===== config.mk =====
export PLATFORM = asap7
export DESIGN_NAME = detect_window_ctrl_flat
export DESIGN_NICKNAME = d
export VERILOG_FILES = /design/src/rtl/detect_window_ctrl_pkg.sv /design/src/rtl/detect_window_ctrl_if.sv /design/src/rtl/detect_window_ctrl_sat_counter.sv /design/src/rtl/detect_window_ctrl.sv /design/src/flat_wrapper.sv
export SDC_FILE = /design/constraint.sdc
export NUM_CORES = 1
export LEC_CHECK = 0
export CAP_MARGIN = 25
export CORE_MARGIN = 2
export CORE_UTILIZATION = 35
export CORNER = WC
export DETAILED_ROUTE_END_ITERATION = 8
export DONT_BUFFER_PORTS = 1
export MAX_ROUTING_LAYER = M5
export PLACE_DENSITY = 0.64
export RECOVER_POWER = 50
export SETUP_SLACK_MARGIN = 40.0
export SYNTH_ARGS = -nofsm -noshare
export SYNTH_HDL_FRONTEND = slang
export SYNTH_HIERARCHICAL = 1
export SYNTH_MINIMUM_KEEP_SIZE = 0
export SYNTH_SLANG_ARGS = --single-unit

===== constraint.sdc =====
# times in ps, capacitances in fF
create_clock -name clock -period 380 [get_ports clock]
set_clock_uncertainty 10 [all_clocks]
set_input_delay 57 -clock clock [delete_from_list [all_inputs] [get_ports clock]]
set_output_delay 57 -clock clock [all_outputs]
set_load 1 [all_outputs]

===== src/rtl/detect_window_ctrl_pkg.sv =====
`default_nettype none
// ============================================================================
// Module      : detect_window_ctrl_pkg
// Description : Shared state encodings and default widths for the window
//               controller.
// Revision    : 1.0 - initial release
// ============================================================================
package detect_window_ctrl_pkg;

    localparam int LEN_W_DEF = 8;
    localparam int CNT_W_DEF = 8;

    typedef logic [1:0] state_t;

    localparam state_t S_IDLE  = 2'd0;
    localparam state_t S_RUN   = 2'd1;
    localparam state_t S_DRAIN = 2'd2;
    localparam state_t S_DONE  = 2'd3;

endpackage : detect_window_ctrl_pkg
`default_nettype wire


===== src/rtl/detect_window_ctrl_if.sv =====
`default_nettype none
// ============================================================================
// Module      : detect_window_ctrl_if
// Description : Request/status bundle between a requester and the window
//               controller, including the detector start/match pair.
// Revision    : 1.0 - initial release
// ============================================================================
interface detect_window_ctrl_if #(
    parameter int LEN_W = 8,
    parameter int CNT_W = 8
);
    logic             req;
    logic [LEN_W-1:0] len;
    logic             abort;
    logic             det_z;
    logic             det_start;
    logic             ack;
    logic             busy;
    logic             done;
    logic             aborted;
    logic [CNT_W-1:0] match_cnt;
    logic             overflow;

    modport master (
        output req, len, abort, det_z,
        input  det_start, ack, busy, done, aborted, match_cnt, overflow
    );

    modport slave (
        input  req, len, abort, det_z,
        output det_start, ack, busy, done, aborted, match_cnt, overflow
    );

endinterface : detect_window_ctrl_if
`default_nettype wire


===== src/rtl/detect_window_ctrl_sat_counter.sv =====
`default_nettype none
// ============================================================================
// Module      : sat_counter
// Description : Clearable saturating up-counter with sticky overflow flag.
// Revision    : 1.0 - initial release
// ============================================================================
module sat_counter #(
    parameter int CNT_W = 8
)(
    input  wire logic             clk,
    input  wire logic             rst,
    input  wire logic             i_clr,
    input  wire logic             i_inc,
    output logic      [CNT_W-1:0] o_cnt,
    output logic                  o_ovf
);

    localparam logic [CNT_W-1:0] c_MAX = {CNT_W{1'b1}};

    logic [CNT_W-1:0] r_cnt;
    logic             r_ovf;

    // Clear dominates increment so a new window always starts from zero.
    always_ff @(posedge clk) begin
        if (rst || i_clr) begin
            r_cnt <= '0;
            r_ovf <= 1'b0;
        end else if (i_inc) begin
            if (r_cnt == c_MAX) begin
                r_ovf <= 1'b1;
            end else begin
                r_cnt <= r_cnt + CNT_W'(1);
            end
        end
    end

    assign o_cnt = r_cnt;
    assign o_ovf = r_ovf;

endmodule : sat_counter
`default_nettype wire


===== src/rtl/detect_window_ctrl.sv =====
`default_nettype none
// ============================================================================
// Module      : detect_window_ctrl
// Description : Opens a start window of programmed length for the 1101
//               detector and reports a saturating count of its matches.
// Revision    : 1.0 - initial release
// ============================================================================
module detect_window_ctrl
    import detect_window_ctrl_pkg::*;
#(
    parameter int LEN_W = LEN_W_DEF,
    parameter int CNT_W = CNT_W_DEF
)(
    input  wire logic           clock,
    input  wire logic           reset,
    detect_window_ctrl_if.slave bus
);

    state_t           r_state;
    state_t           w_state_nxt;
    logic [LEN_W-1:0] r_remain;
    logic             r_ack;
    logic             r_aborted;

    logic             w_active;
    logic             w_accept;
    logic             w_abort;
    logic             w_det_start;
    logic             w_busy;
    logic             w_done;
    logic [CNT_W-1:0] w_match_cnt;
    logic             w_overflow;

    assign w_active = (r_state == S_RUN) || (r_state == S_DRAIN);
    assign w_accept = (r_state == S_IDLE) && bus.req;
    assign w_abort  = w_active && bus.abort;

    always_ff @(posedge clock) begin
        if (reset) begin
            r_state <= S_IDLE;
        end else begin
            r_state <= w_state_nxt;
        end
    end

    // Abort is checked before the length/drain exits so it wins on the last bit.
    always_comb begin
        w_state_nxt = r_state;
        case (r_state)
            S_IDLE: begin
                if (bus.req) begin
                    w_state_nxt = (bus.len != '0) ? S_RUN : S_DONE;
                end
            end
            S_RUN: begin
                if (bus.abort) begin
                    w_state_nxt = S_IDLE;
                end else if (r_remain == LEN_W'(1)) begin
                    w_state_nxt = S_DRAIN;
                end
            end
            S_DRAIN: begin
                w_state_nxt = bus.abort ? S_IDLE : S_DONE;
            end
            default: begin
                w_state_nxt = S_IDLE;
            end
        endcase
    end

    always_comb begin
        w_det_start = 1'b0;
        w_busy      = 1'b1;
        w_done      = 1'b0;
        case (r_state)
            S_IDLE:  w_busy      = 1'b0;
            S_RUN:   w_det_start = 1'b1;
            S_DONE:  w_done      = 1'b1;
            default: ;
        endcase
    end

    always_ff @(posedge clock) begin
        if (reset) begin
            r_remain  <= '0;
            r_ack     <= 1'b0;
            r_aborted <= 1'b0;
        end else begin
            if (w_accept) begin
                r_remain <= bus.len;
            end else if (r_state == S_RUN) begin
                r_remain <= r_remain - LEN_W'(1);
            end
            r_ack     <= w_accept && (bus.len != '0);
            r_aborted <= w_abort;
        end
    end

    // Matches seen during the drain cycle belong to the last window bit.
    sat_counter #(
        .CNT_W (CNT_W)
    ) u_sat_counter (
        .clk   (clock),
        .rst   (reset),
        .i_clr (w_accept),
        .i_inc (w_active && bus.det_z),
        .o_cnt (w_match_cnt),
        .o_ovf (w_overflow)
    );

    assign bus.det_start = w_det_start;
    assign bus.busy      = w_busy;
    assign bus.done      = w_done;
    assign bus.ack       = r_ack;
    assign bus.aborted   = r_aborted;
    assign bus.match_cnt = w_match_cnt;
    assign bus.overflow  = w_overflow;

endmodule : detect_window_ctrl
`default_nettype wire


===== src/flat_wrapper.sv =====
// flat-port wrapper written by rule: the top's interface ports become plain ports
module detect_window_ctrl_flat import detect_window_ctrl_pkg::*;
#(
    parameter int LEN_W = LEN_W_DEF,
    parameter int CNT_W = CNT_W_DEF
)
  (clock, reset, bus_req, bus_len, bus_abort, bus_det_z, bus_det_start, bus_ack, bus_busy, bus_done, bus_aborted, bus_match_cnt, bus_overflow);
  detect_window_ctrl_if #(.LEN_W(LEN_W), .CNT_W(CNT_W)) bus_i ();
  input  wire logic clock;
  input  wire logic reset;
  input wire logic [$bits(bus_i.req)-1:0] bus_req;
  input wire logic [$bits(bus_i.len)-1:0] bus_len;
  input wire logic [$bits(bus_i.abort)-1:0] bus_abort;
  input wire logic [$bits(bus_i.det_z)-1:0] bus_det_z;
  output wire logic [$bits(bus_i.det_start)-1:0] bus_det_start;
  output wire logic [$bits(bus_i.ack)-1:0] bus_ack;
  output wire logic [$bits(bus_i.busy)-1:0] bus_busy;
  output wire logic [$bits(bus_i.done)-1:0] bus_done;
  output wire logic [$bits(bus_i.aborted)-1:0] bus_aborted;
  output wire logic [$bits(bus_i.match_cnt)-1:0] bus_match_cnt;
  output wire logic [$bits(bus_i.overflow)-1:0] bus_overflow;
  assign bus_i.req = bus_req;
  assign bus_i.len = bus_len;
  assign bus_i.abort = bus_abort;
  assign bus_i.det_z = bus_det_z;
  assign bus_det_start = bus_i.det_start;
  assign bus_ack = bus_i.ack;
  assign bus_busy = bus_i.busy;
  assign bus_done = bus_i.done;
  assign bus_aborted = bus_i.aborted;
  assign bus_match_cnt = bus_i.match_cnt;
  assign bus_overflow = bus_i.overflow;
  detect_window_ctrl #(.LEN_W(LEN_W), .CNT_W(CNT_W)) u_core (.clock(clock), .reset(reset), .bus(bus_i));
endmodule

; ---- Word-level counts from Yosys, hierarchy flattened
; Index checks and enable logic that the tools add are counted.
[totals]
register_bits = 21
latch_bits = 0
ramBits = 0
mem_bits_ro = 0
n_memories = 0
[op_classes]
n_addsub = 2
n_mul = 0
div_mod_pow = 0
n_lt_le_gt_ge = 0
eq_ne = 7
shifts = 0
n_mux = 11
bitwise = 1
n_reduce_logical = 12
[ops]
columns = op, n
row1 = $mux 8, 2
row2 = $mux 2, 5
row3 = $add 8x1->8 const B, 1
row4 = $eq 8x1->1 const B, 1
row5 = $eq 8x8->1 const B, 1
row6 = $reduce_bool 8->1, 1
row7 = $sub 8x1->8 const B, 1
row8 = $pmux 2 s3, 1
row9 = $reduce_and 2->1, 3
row10 = $eq 2x2->1 const B, 2
row11 = $logic_and 1x1->1, 4
row12 = $mux 1, 3
row13 = $ne 3x3->1 const B, 1
row14 = $eq 2x1->1 const B, 1
row15 = $logic_not 2->1, 1
row16 = $logic_or 1x1->1, 2
row17 = $ne 2x2->1 const B, 1
row18 = $reduce_bool 2->1, 1
row19 = $not 1->1, 1

; ---- Logic depth before layout (Yosys ltp)
; Gate-level depths: netlist of the first run.
[logic_depth]
word_depth = 4
mapped_depth = 9
depth_no_buf = 6

; ---- Hierarchy
; The synthesis of the first run kept the hierarchy.
[modules_own_cells]
columns = mod, instances, cells_each, area_per_inst_um2, seq_area_each_um2
row1 = detect_window_ctrl, 1, 87, 11.358, 3.499
row2 = sat_counter, 1, 55, 6.576, 2.624

; ---- Least setup slack after synthesis of the first run
; Ideal clock, no wire load.
[synth_path]
kind = flip-flop to flip-flop
startpoint = register u_core.r_state[0]
endpoint = register u_core.u_sat_counter.r_cnt[7] (netlist: u_core/u_sat_counter/o_cnt[7])
setup_time_ps = 29.9
arrival_ps = 371.5
required_time_ps = 340.1
path_slack_ps = -31.4
stages_incl_launch_ff = 9
path_buffers = 2
path_cell_list = DFFHQNx1 > NAND2x2 > OR2x6 > INVx5 > BUFx12f > OR2x2 > BUFx2 > OR3x1 > OAI21x1
[synth_between]
word_cells_on_any_way = 8
classes_between = eq/ne: 2 / reduce/logical: 6
[synth_rtl]
columns = element, line_no
row1 = "start, declared", detect_window_ctrl.sv:19  ; state_t r_state;
row2 = "start signal, assigned", detect_window_ctrl.sv:42  ; r_state <= w_state_nxt;
row3 = $logic_not 2->1, detect_window_ctrl.sv:35  ; assign w_accept = (r_state == S_IDLE) && bus.req;
row4 = $logic_and 1x1->1, detect_window_ctrl.sv:35
row5 = via u_core.w_accept, detect_window_ctrl.sv:26  ; logic w_accept;
row6 = $logic_or 1x1->1, detect_window_ctrl_sat_counter.sv:25  ; if (rst || i_clr) begin
row7 = "end signal, assigned", detect_window_ctrl_sat_counter.sv:32  ; r_cnt <= r_cnt + CNT_W'(1);
row8 = "end, declared", detect_window_ctrl_sat_counter.sv:20  ; logic [CNT_W-1:0] r_cnt;
; The timed path passes the listed nets, and every way through them passes these cells.
; A chain may end at the register's enable or synchronous reset.

; ---- Final worst setup path of the first run
[layout_path]
startpoint = register u_core.r_state[1]
endpoint = register u_core.u_sat_counter.r_cnt[7] (netlist: u_core/u_sat_counter/o_cnt[7])
[layout_between]
elab_chain_cells = 4
word_cells_on_any_way = 8
classes_between = eq/ne: 2 / reduce/logical: 6
[layout_lines]
columns = element, line_no
row1 = $eq 2x1->1 / $eq 2x2->1 (equally long branches), detect_window_ctrl.sv:34  ; assign w_active = (r_state == S_RUN) || (r_state == S_DRAIN);
row2 = $logic_or 1x1->1, detect_window_ctrl.sv:34
row3 = $logic_and 1x1->1, detect_window_ctrl.sv:106  ; .i_inc (w_active && bus.det_z),
row4 = $reduce_and 2->1 (no line), -
; Parallel ways exist; a longest one is shown, timed or not.

==> results of run 1 <==
## critical path: cells and delay by family, from the launching register on
family / cells / cell delay (ps)
buffers and inverters: 1 / 14
XOR/XNOR: 1 / 61
AND/OR/NAND/NOR: 3 / 153
AO/OA/AOI/OAI: 1 / 13
flip-flops: 1 / 96
## timing repair
item | in CTS | in global routing
setup buffers | 6 | 3
setup endpoints to repair | 16 | 15
resized for setup | 8 | 1
endpoints found under the hold margin | 9 | 6
pin swaps | 7 | 1
## layer usage
layer	part of all wire	GRT usage
M2	0.37	0.07841
M3	0.44	0.06972
M4	0.15	0.02886
M5	0.036	0.009663
M6	0	-
M7	0	-
## worst paths after layout
kind,startpoint,end,slack (ps),cells after the start
worst max register to register,u_core/r_state[1],u_core/u_sat_counter/o_cnt[7],11,6
worst max-delay path,u_core/r_state[1],u_core/u_sat_counter/o_cnt[7],11,6
worst min register to register,u_core/u_sat_counter/o_ovf,u_core/u_sat_counter/o_ovf,68,1
worst min-delay path,reset,u_core/r_remain[5],-47,1
## layout make-up
class	count	area [µm²]	area share
multi-input cells	89	9.856	0.4614
flip-flops and latches	21	6.124	0.2867
repair buffers	29	2.304	0.1078
well taps	50	1.458	0.06826
inverters	24	1.196	0.05597
clock buffers	4	0.4228	0.01980
## cell usage after synthesis, types with 2 or more instances
library cell   n
INVx1         22
DFFHQNx1      21
OR3x1         10
AOI21x1        8
AND3x1         6
BUFx2          6
NAND2x1        6
NOR2x1         6
OA211x2        6
OAI21x1        5
AND2x2         4
AND4x2         3
AO21x1         3
AOI211x1       3
AOI22x1        3
OA21x2         3
OR4x1          3
OR4x2          3
AND4x1         2
AND5x1         2
BUFx12f        2
OA22x2         2
## flip-flops by register name, indices dropped and copies added (netlist names)
signal	flops
u_core/u_sat_counter/o_ovf	1
u_core/bus.ack	1
u_core/r_remain	8
u_core/bus.aborted	1
u_core/r_state	2
u_core/u_sat_counter/o_cnt	8
## cells in the final DEF (no fill, tap or decap), drive strengths merged
| cell type | instances |
|---|---|
| AND2 | 4 |
| AND3 | 7 |
| AND4 | 5 |
| AND5 | 2 |
| AO21 | 3 |
| AO32 | 1 |
| AOI21 | 8 |
| AOI211 | 3 |
| AOI22 | 3 |
| BUF | 33 |
| DFFHQN | 21 |
| INV | 24 |
| NAND2 | 7 |
| NOR2 | 6 |
| NOR3 | 1 |
| OA21 | 3 |
| OA211 | 6 |
| OA22 | 2 |
| OAI21 | 5 |
| OR2 | 3 |
| OR3 | 11 |
| OR4 | 6 |
| OR5 | 1 |
| XNOR2 | 1 |
| XOR2 | 1 |
## metrics by stage
| stage | TNS, ps | area [µm²] |
|---|---|---|
| 6_report | 0 | 21.36 |
| 5_1_grt | 0 | 21.36 |
| 4_1_cts | 0 | 21.11 |
| 3_5_place_dp | 0 | 19.76 |
| 3_3_place_gp | 0 | 19.76 |
| 2_1_floorplan | -36.05 | 18.18 |
## power by group through the flow
| stage | sequential [mW] | clock (mW) | combinational (mW) |
|---|---|---|---|
| finish | 0.0578 | 0.0313 | 0.0309 |
| global route | 0.0581 | 0.0334 | 0.0322 |
| global placement | 0.0600 | 0 | 0.0272 |
| detailed placement | 0.0600 | 0 | 0.0275 |
| floorplan | 0.0607 | 0 | 0.0243 |
| CTS | 0.0578 | 0.0318 | 0.0302 |
## cell families after synthesis
family | share of synthesized area
and+or+nand+nor | 0.2927
AOI/OAI and AO/OA | 0.2317
buffers and inverters | 0.1163
xor gates and xnor gates | 0.01789
DFF | 0.3415
==> results_dict.tcl, run 1 <==
set metrics [dict create \
    status "finished, violations left" \
    violations "negative hold slack" \
    final_hold_viol_count 6 \
    initial_core_util 0.3756 \
    nets 181 \
    yosysSeqAreaShare 0.3415 \
    num_rows 25 \
    fin_util 0.4473 \
    grt_max_degree 13 \
    synth_seq_cells 21 \
    critPathMaxFanout 3 \
    powerDensity_nw_per_um2 5621 \
    place_hpwl_um 306.4 \
    cts_tree "done" \
    cts_made_buffers 3 \
    htreeDepth 1 \
    syn-mean-instance-area_um2 0.1263 \
    fin_ws_ps 10.77 \
    p_seq_frac 0.482 \
    grt_pass1_wl_um 611 \
    core_um2 47.75 \
    io_pins 27 \
    critPathKind "reg -> reg" \
    p_switching_mw 0.03422 \
    holdWs_ps -46.64 \
    wl_m2_um 143 \
    arrival_ps 409 \
    finalSetupViolCount 0 \
    p_leak_nw 258.5 \
    dieArea_um2 124.5 \
    total_power_mw 0.1201 \
    synth_top_area_cell "DFFHQNx1" \
    clk_latency_ps 71 \
    fillCellCount 244 \
    drv_cap 0 \
    cts_hold_buf 4 \
    numPortBuffers 0 \
    rsz0062_at_grt "yes" \
    endpoint_kind "register" \
    wl_m4_um 58 \
    area_growth_pct 19.11 \
    clkTransAtPathRegs_ps 58 \
    max-slew-margin-rel 0.6664 \
    slew_violations 0 \
    firstDrtPassIters 3 \
    cts_buffer_depth 2 \
    syn_inst 142 \
    synth_flop_cell "DFFHQNx1" \
    peakVddDrop_uv 2016 \
    track_usage 0.04950 \
    wl_m3_um 173 \
    clkPwrFrac 0.261 \
    gp_congestion 0.6471 \
    synth_area_um2 17.93 \
    synth_nets 155 \
    vias 1381 \
    grt-ovfl-total 0 \
    cp.required_ps 419 \
    worst_pin_slew_ps 106.8 \
    drc_errors 0 \
    die_y_um 11.16 \
    cts_sinks 21 \
    antenna_cells 0 \
    cp_slowest_stage_delay_ps 96 \
    hold_path.class "in -> reg" \
    ys_warn_count 34 \
    post-route-min-period_ps 369.2 \
    ys_types 35 \
    vias_per_cell 6.364 \
    power.internal_mw 0.08558 \
    routed_wl_um 390 \
    root_buffer "BUFx2" \
    drtIter0Drc 47 \
    dp_slack_ps 8.718 \
    fmax_mhz 2708 \
    instances_no_fill 217 \
    dp.cells 200 \
    drtAntennaViolNets 0 \
    period_share 0.9717 \
    synth_area_leaders "DFFHQNx1, INVx1, AOI21x1" \
    synthArstFlopShare 0 \
    grt_pass1_vias 1302 \
    crit_path_start_kind "register" \
    p_sw_frac 0.2851 \
    critical_path.cell_chain "XOR2x2 -> AND2x4 -> INVx4 -> OR4x1 -> OR3x1 -> OAI21x1" \
    drive_gt1_frac 0.4012 \
    fp.dieW_um 11.16 \
    synth_top_area_share 0.3415 \
    combPwrFrac 0.258 \
    slowest_stage "DFFHQNx1" \
    routedWlPerCell_um 1.797 \
]
No activity file was read; power rests on OpenSTA's default activity.
==> run 2, diff against run 1 <==
Settings changed: ABC_AREA from default to 1, CELL_PAD_IN_SITES_DETAIL_PLACEMENT from default to 1, CELL_PAD_IN_SITES_GLOBAL_PLACEMENT from default to 2, PLACE_DENSITY 0.64 to 0.87.
==> run 2 against run 1 <==
Compared with the run above:
- the flow now finishes without violations
- combinational power up 41%
- sequential share of layout area is 4.6 points lower
- largest cell class unchanged
- critical endpoint is now u_core/u_sat_counter/o_cnt[5]
- sequential cell count unchanged
- wire length up 23%
- area after synthesis rose by 12%
- synthesized cell count rose by 18%
- core utilization grew 1.8 points
==> results_dict.tcl, run 2 <==
set metrics [dict create \
    synth_top_area_share 0.3057 \
    endpoint_kind "register" \
    dp_slack_ps -6.714 \
    cts_tree "done" \
    wl_m4_um 35 \
    track_usage 0.05613 \
    routedWlPerCell_um 1.838 \
    wl_m2_um 186 \
    fin_ws_ps 6.926 \
    powerDensity_nw_per_um2 5325 \
    fillCellCount 379 \
    core_um2 54.72 \
    vias 1486 \
    synth_simple_gate_area_frac 0.2962 \
    cts_made_buffers 3 \
    final_hold_viol_count 0 \
    syn_inst 167 \
    die_y_um 11.57 \
    crit_path_start_kind "register" \
    fin_tns_setup_ps 0 \
    synth_compound_area_frac 0.2686 \
    peakVddDrop_uv 1430 \
    gp_congestion 0.6051 \
    grt-ovfl-total 0 \
    vias_per_cell 5.715 \
    slew_violations 0 \
    fmax_mhz 2680 \
    critPathKind "reg -> reg" \
    initial_core_util 0.3661 \
    clkTransAtPathRegs_ps 67 \
    yosysMostFrequentCell "INVx1" \
    synthArstFlopShare 0 \
    arrival_ps 424 \
    design_area_um2 25.46 \
    root_buffer "BUFx2" \
    drc_errors 0 \
    placedInstanceArea_um2 22.19 \
    period_share 0.9818 \
    synth_fa_ha_area_frac 0 \
    synth_flop_cell "DFFHQNx1" \
    grt_pass1_wl_um 747 \
    dp.cells 230 \
    clk_latency_ps 75 \
    status "complete, no violations" \
    drive_gt1_frac 0.4029 \
    htreeDepth 1 \
    drtAntennaViolNets 0 \
    p_leak_nw 289.6 \
    wl_m3_um 223 \
    nets 220 \
    critPathMaxFanout 5 \
    drtIter0Drc 33 \
    synth_area_leaders "DFFHQNx1, AOI21x1, OAI21x1" \
    synth_comb_area_leader "simple AND/OR/NAND/NOR gates" \
    synth_top_area_cell "DFFHQNx1" \
    numPortBuffers 0 \
    antenna_cells 0 \
    post-route-min-period_ps 373.1 \
    synth_nets 180 \
    io_pins 27 \
    area_growth_pct 27.07 \
    fin_util 0.4652 \
    cts_buffer_depth 2 \
    ys_types 28 \
    synth_seq_cells 21 \
    cts_sinks 21 \
    worst_pin_slew_ps 126.4 \
    hold_path.class "in -> reg" \
    instances_no_fill 260 \
    finalSetupViolCount 0 \
    yosysSeqAreaShare 0.3057 \
    max-slew-margin-rel 0.6050 \
    firstDrtPassIters 3 \
    num_rows 27 \
    drv_cap 0 \
    synth_area_um2 20.03 \
    syn-mean-instance-area_um2 0.1200 \
    final_common_cell "BUFx2" \
    dieArea_um2 133.7 \
    grt_max_degree 13 \
    fp.dieW_um 11.57 \
    routed_wl_um 478 \
    mostFrequentLayoutCells "BUFx2, INVx1, DFFHQNx1" \
    place_hpwl_um 370.1 \
    cp.required_ps 431 \
    synth-xor-area-share 0.02402 \
    synth_common_cells "INVx1, DFFHQNx1, AOI21x1" \
    ys_warn_count 34 \
    rsz0062_at_grt "yes" \
    grt_pass1_vias 1504 \
]
==> run 2: changes by cell type after synthesis, sizes merged, moves of 6 or more <==
cell   change
NAND2      +8
AOI21      +8
INV        +8
NOR2      +13
OAI21      +6
OR3       -10
==> run 2: final timing paths <==
| check | startpoint | endpoint | slack (ps) | cells after the start |
|---|---|---|---|---|
| worst max-delay path | u_core/r_state[1] | u_core/u_sat_counter/o_cnt[5] | 7 | 10 |
| worst min-delay path | reset | u_core/u_sat_counter/o_cnt[7] | 2 | 3 |
| worst max register to register | u_core/r_state[1] | u_core/u_sat_counter/o_cnt[5] | 7 | 10 |
| worst min register to register | u_core/u_sat_counter/o_cnt[3] | u_core/u_sat_counter/o_cnt[3] | 75 | 1 |
==> run 2: layer usage <==
metal	up-vias	share of wire	global-route usage
M4	18	0.073	0.01919
M1	614	-	-
M3	49	0.47	0.08698
M5	0	0.067	0.01971
M2	805	0.39	0.08420
M6	0	0	-
M7	-	0	-
==> run 2: final cells by class <==
class	count	area, µm²	share of cell area
Multi-Input combinational cell	108	12.39	0.4868
Sequential cell	21	6.124	0.2405
Timing Repair Buffer	41	3.339	0.1312
Inverter	32	1.604	0.06300
Tap cell	54	1.575	0.06186
Clock buffer	4	0.4228	0.01661
==> run 2: repair_timing <==
item	CTS	global route
gates resized for setup	19	8
endpoints found under the hold margin	10	2
cloned	0	0
endpoints found under the setup margin	20	21
setup buffers	9	3
hold buffers	12	2
pin swaps	5	11
==> run 2: metrics by stage <==
| step | hold slack [ps] | power (mW) |
|---|---|---|
| final | 1.836 | 0.1356 |
| after global routing | 0.07128 | 0.1395 |
| after CTS | 0.1002 | 0.1333 |
| after detailed placement | 40.07 | 0.09554 |
| after global placement | 39.86 | 0.09476 |
| after floorplan | 50.87 | 0.09168 |
==> run 2: cells by family (layout without fill, tap and decap cells) <==
| family | count (synthesis) | in the layout |
|---|---|---|
| flops | 21 | 21 |
| simple gates | 58 | 58 |
| buf+inv | 38 | 77 |
| compound gates | 47 | 47 |
| xor+xnor | 3 | 3 |
==> run 2: power by group <==
group          internal [mW]  switching [mW]
clock network         0.0151          0.0180
registers             0.0554         0.00356
logic                 0.0206          0.0227
==> run 2: critical path, cell delays in order (launching register included) <==
cell	delay (ps)
DFFHQNx1	110
INVx4	24
NOR2x2	24
INVx4	15
AND2x4	29
INVx3	10
AND2x4	28
OAI21x1	27
BUFx3	47
NAND2x1	15
AOI21x1	19
==> run 3, diff against run 2 <==
Settings changed: ABC_AREA 1 to default, PLACE_DENSITY 0.87 to 0.86, TNS_END_PERCENT from default to 100.
==> run 3 against run 2 <==
Compared with the run above:
- the flow now finishes with violations (negative setup slack)
- critical path depth fell by 3
- wire length fell by 1.5%
- sequential share of layout area rose by 1.8 points
- sequential cell count did not move
- register-to-register slack got worse by 20 ps
- count of clock-buffer cells in the layout did not move
- sequential power fell by 2%
- worst hold slack improved by 1.8 ps
- total power fell by 4.6%
- final area fell by 7.0%
- cell count fell by 9.2%
- critical path type unchanged
- largest power group unchanged
==> results_dict.tcl, run 3 (synthesis gave the netlist of run 1 again) <==
set metrics [dict create \
    p_seq_frac 0.448 \
    drive_gt1_frac 0.4731 \
    cts_buffer_depth 2 \
    track_usage 0.05966 \
    htreeDepth 1 \
    firstDrtPassIters 2 \
    seq_area_um2 6.124 \
    area_growth_pct 31.95 \
    numPortBuffers 0 \
    peakVddDrop_uv 1942 \
    endpoint_kind "register" \
    critical_path.cell_chain "BUFx3 -> XOR2x2 -> AND2x4 -> INVx4 -> OR4x1 -> OR3x1 -> OAI21x1" \
    initial_core_util 0.3756 \
    grt_pass1_vias 1496 \
    routed_wl_um 471 \
    clkTransAtPathRegs_ps 61 \
    combPwrFrac 0.307 \
    violations "negative setup slack" \
    fp.dieW_um 11.16 \
    io_pins 27 \
    rr_worst_depth 7 \
    powerDensity_nw_per_um2 5467 \
    cp.required_ps 427 \
    period_share 1.035 \
    post-route-min-period_ps 393.2 \
    core_um2 47.75 \
    grt_pass1_wl_um 732 \
    worst_pin_slew_ps 111.3 \
    finalSetupViolCount 4 \
    slew_violations 0 \
    mostFrequentLayoutCells "BUFx2, DFFHQNx1, INVx1" \
    final_common_cell "BUFx2" \
    clk_latency_ps 72 \
    dieArea_um2 124.5 \
    multi_input_area_um2 10.02 \
    min_path_cells 3 \
    grt-ovfl-total 0 \
    fillCellCount 329 \
    vias 1526 \
    holdWs_ps 3.662 \
    cts_made_buffers 3 \
    p_switching_mw 0.03775 \
    fmax_mhz 2543 \
    cts_tree "done" \
    drtIter0Drc 29 \
    num_rows 25 \
    p_sw_frac 0.2918 \
    cp_slowest_stage_delay_ps 99 \
    routedWlPerCell_um 1.996 \
    fin_util 0.4956 \
    grt_max_degree 13 \
    drc_errors 0 \
    max-slew-margin-rel 0.6520 \
    nets 200 \
    fin_ws_ps -13.22 \
    critPathMaxFanout 3 \
    arrival_ps 440 \
    clkPwrFrac 0.246 \
    power.internal_mw 0.09131 \
    drtAntennaViolNets 0 \
    rsz0062_at_grt "yes" \
    gp_congestion 0.5773 \
    vias_per_cell 6.466 \
    hold_path.class "in -> reg" \
    dp.cells 202 \
    place_hpwl_um 345 \
    cts_sinks 21 \
    drv_cap 0 \
    antenna_cells 0 \
    die_y_um 11.16 \
    status "finished, violations left" \
    root_buffer "BUFx2" \
    p_leak_nw 302.2 \
    critPathKind "reg -> reg" \
    slowest_stage "DFFHQNx1" \
    crit_path_start_kind "register" \
    instances_no_fill 236 \
    final_hold_viol_count 0 \
]
run 3: cell count changes in the layout (fill, tap and decap cells not counted), moves of 5 or more:
cell,delta
OR3x1,+9
AOI21x1,-8
INVx1,-5
NAND2x1,-9
BUFx6f,+6
NOR2x1,-7
NOR2x2,-6
OAI21x1,-6
run 3: what timing repair did:
item	in CTS	in global routing
resized for setup	18	13
setup buffers	13	1
hold buffers	11	4
pin swaps	11	4
cloned	1	0
endpoints found under the setup margin	18	18
hold endpoints to repair	9	2
run 3: layer usage:
layer	global-route usage	wire length, µm
M3	0.09963	232
M5	0.01133	19
M6	-	0
M7	-	0
M2	0.08791	171
M4	0.02205	48
run 3: worst paths after layout:
check | startpoint | end | slack [ps]
worst max-delay path | u_core/r_state[1] | u_core/u_sat_counter/o_cnt[7] | -13
worst min-delay path | reset | u_core/u_sat_counter/o_cnt[7] | 4
worst max register to register | u_core/r_state[1] | u_core/u_sat_counter/o_cnt[7] | -13
worst min register to register | u_core/u_sat_counter/o_cnt[7] | u_core/u_sat_counter/o_cnt[7] | 71
run 3: stage by stage:
stage / setup slack (ps) / power [mW] / cell area, µm² / setup TNS [ps]
after floorplan: -18.03 / 0.08494 / 18.18 / -36.05
after detailed placement: 6.642 / 0.08804 / 19.90 / 0
after CTS: -12.49 / 0.1256 / 22.79 / -40.73
after global routing: -21.29 / 0.1327 / 23.66 / -75.55
final: -13.22 / 0.1294 / 23.66 / -39.59
after global placement: 9.553 / 0.08751 / 19.90 / 0
run 3: power by group through the flow:
stage          Clock [mW]  Sequential [mW]  Combinational [mW]
2_1_floorplan           0           0.0607              0.0243
3_3_place_gp            0           0.0600              0.0275
6_report           0.0318           0.0579              0.0397
5_1_grt            0.0334           0.0581              0.0411
4_1_cts            0.0315           0.0579              0.0362
3_5_place_dp            0           0.0601              0.0280
run 3: layout make-up:
type / count / share of cell area
Clock buffer: 4 / 0.01787
Inverter: 24 / 0.05176
Multi-Input combinational cell: 89 / 0.4233
Sequential cell: 21 / 0.2588
Tap cell: 50 / 0.06161
Timing Repair Buffer: 47 / 0.1830
Timing Repair inverter: 1 / 0.003697
run 3: worst max-delay path: cells and delay by family, from the launching register on:
kind	cells	cell delay, ps
AO/OA/AOI/OAI	1	14
buffers and inverters	2	49
flip-flops	1	99
AND/OR/NAND/NOR	3	155
XOR/XNOR	1	51
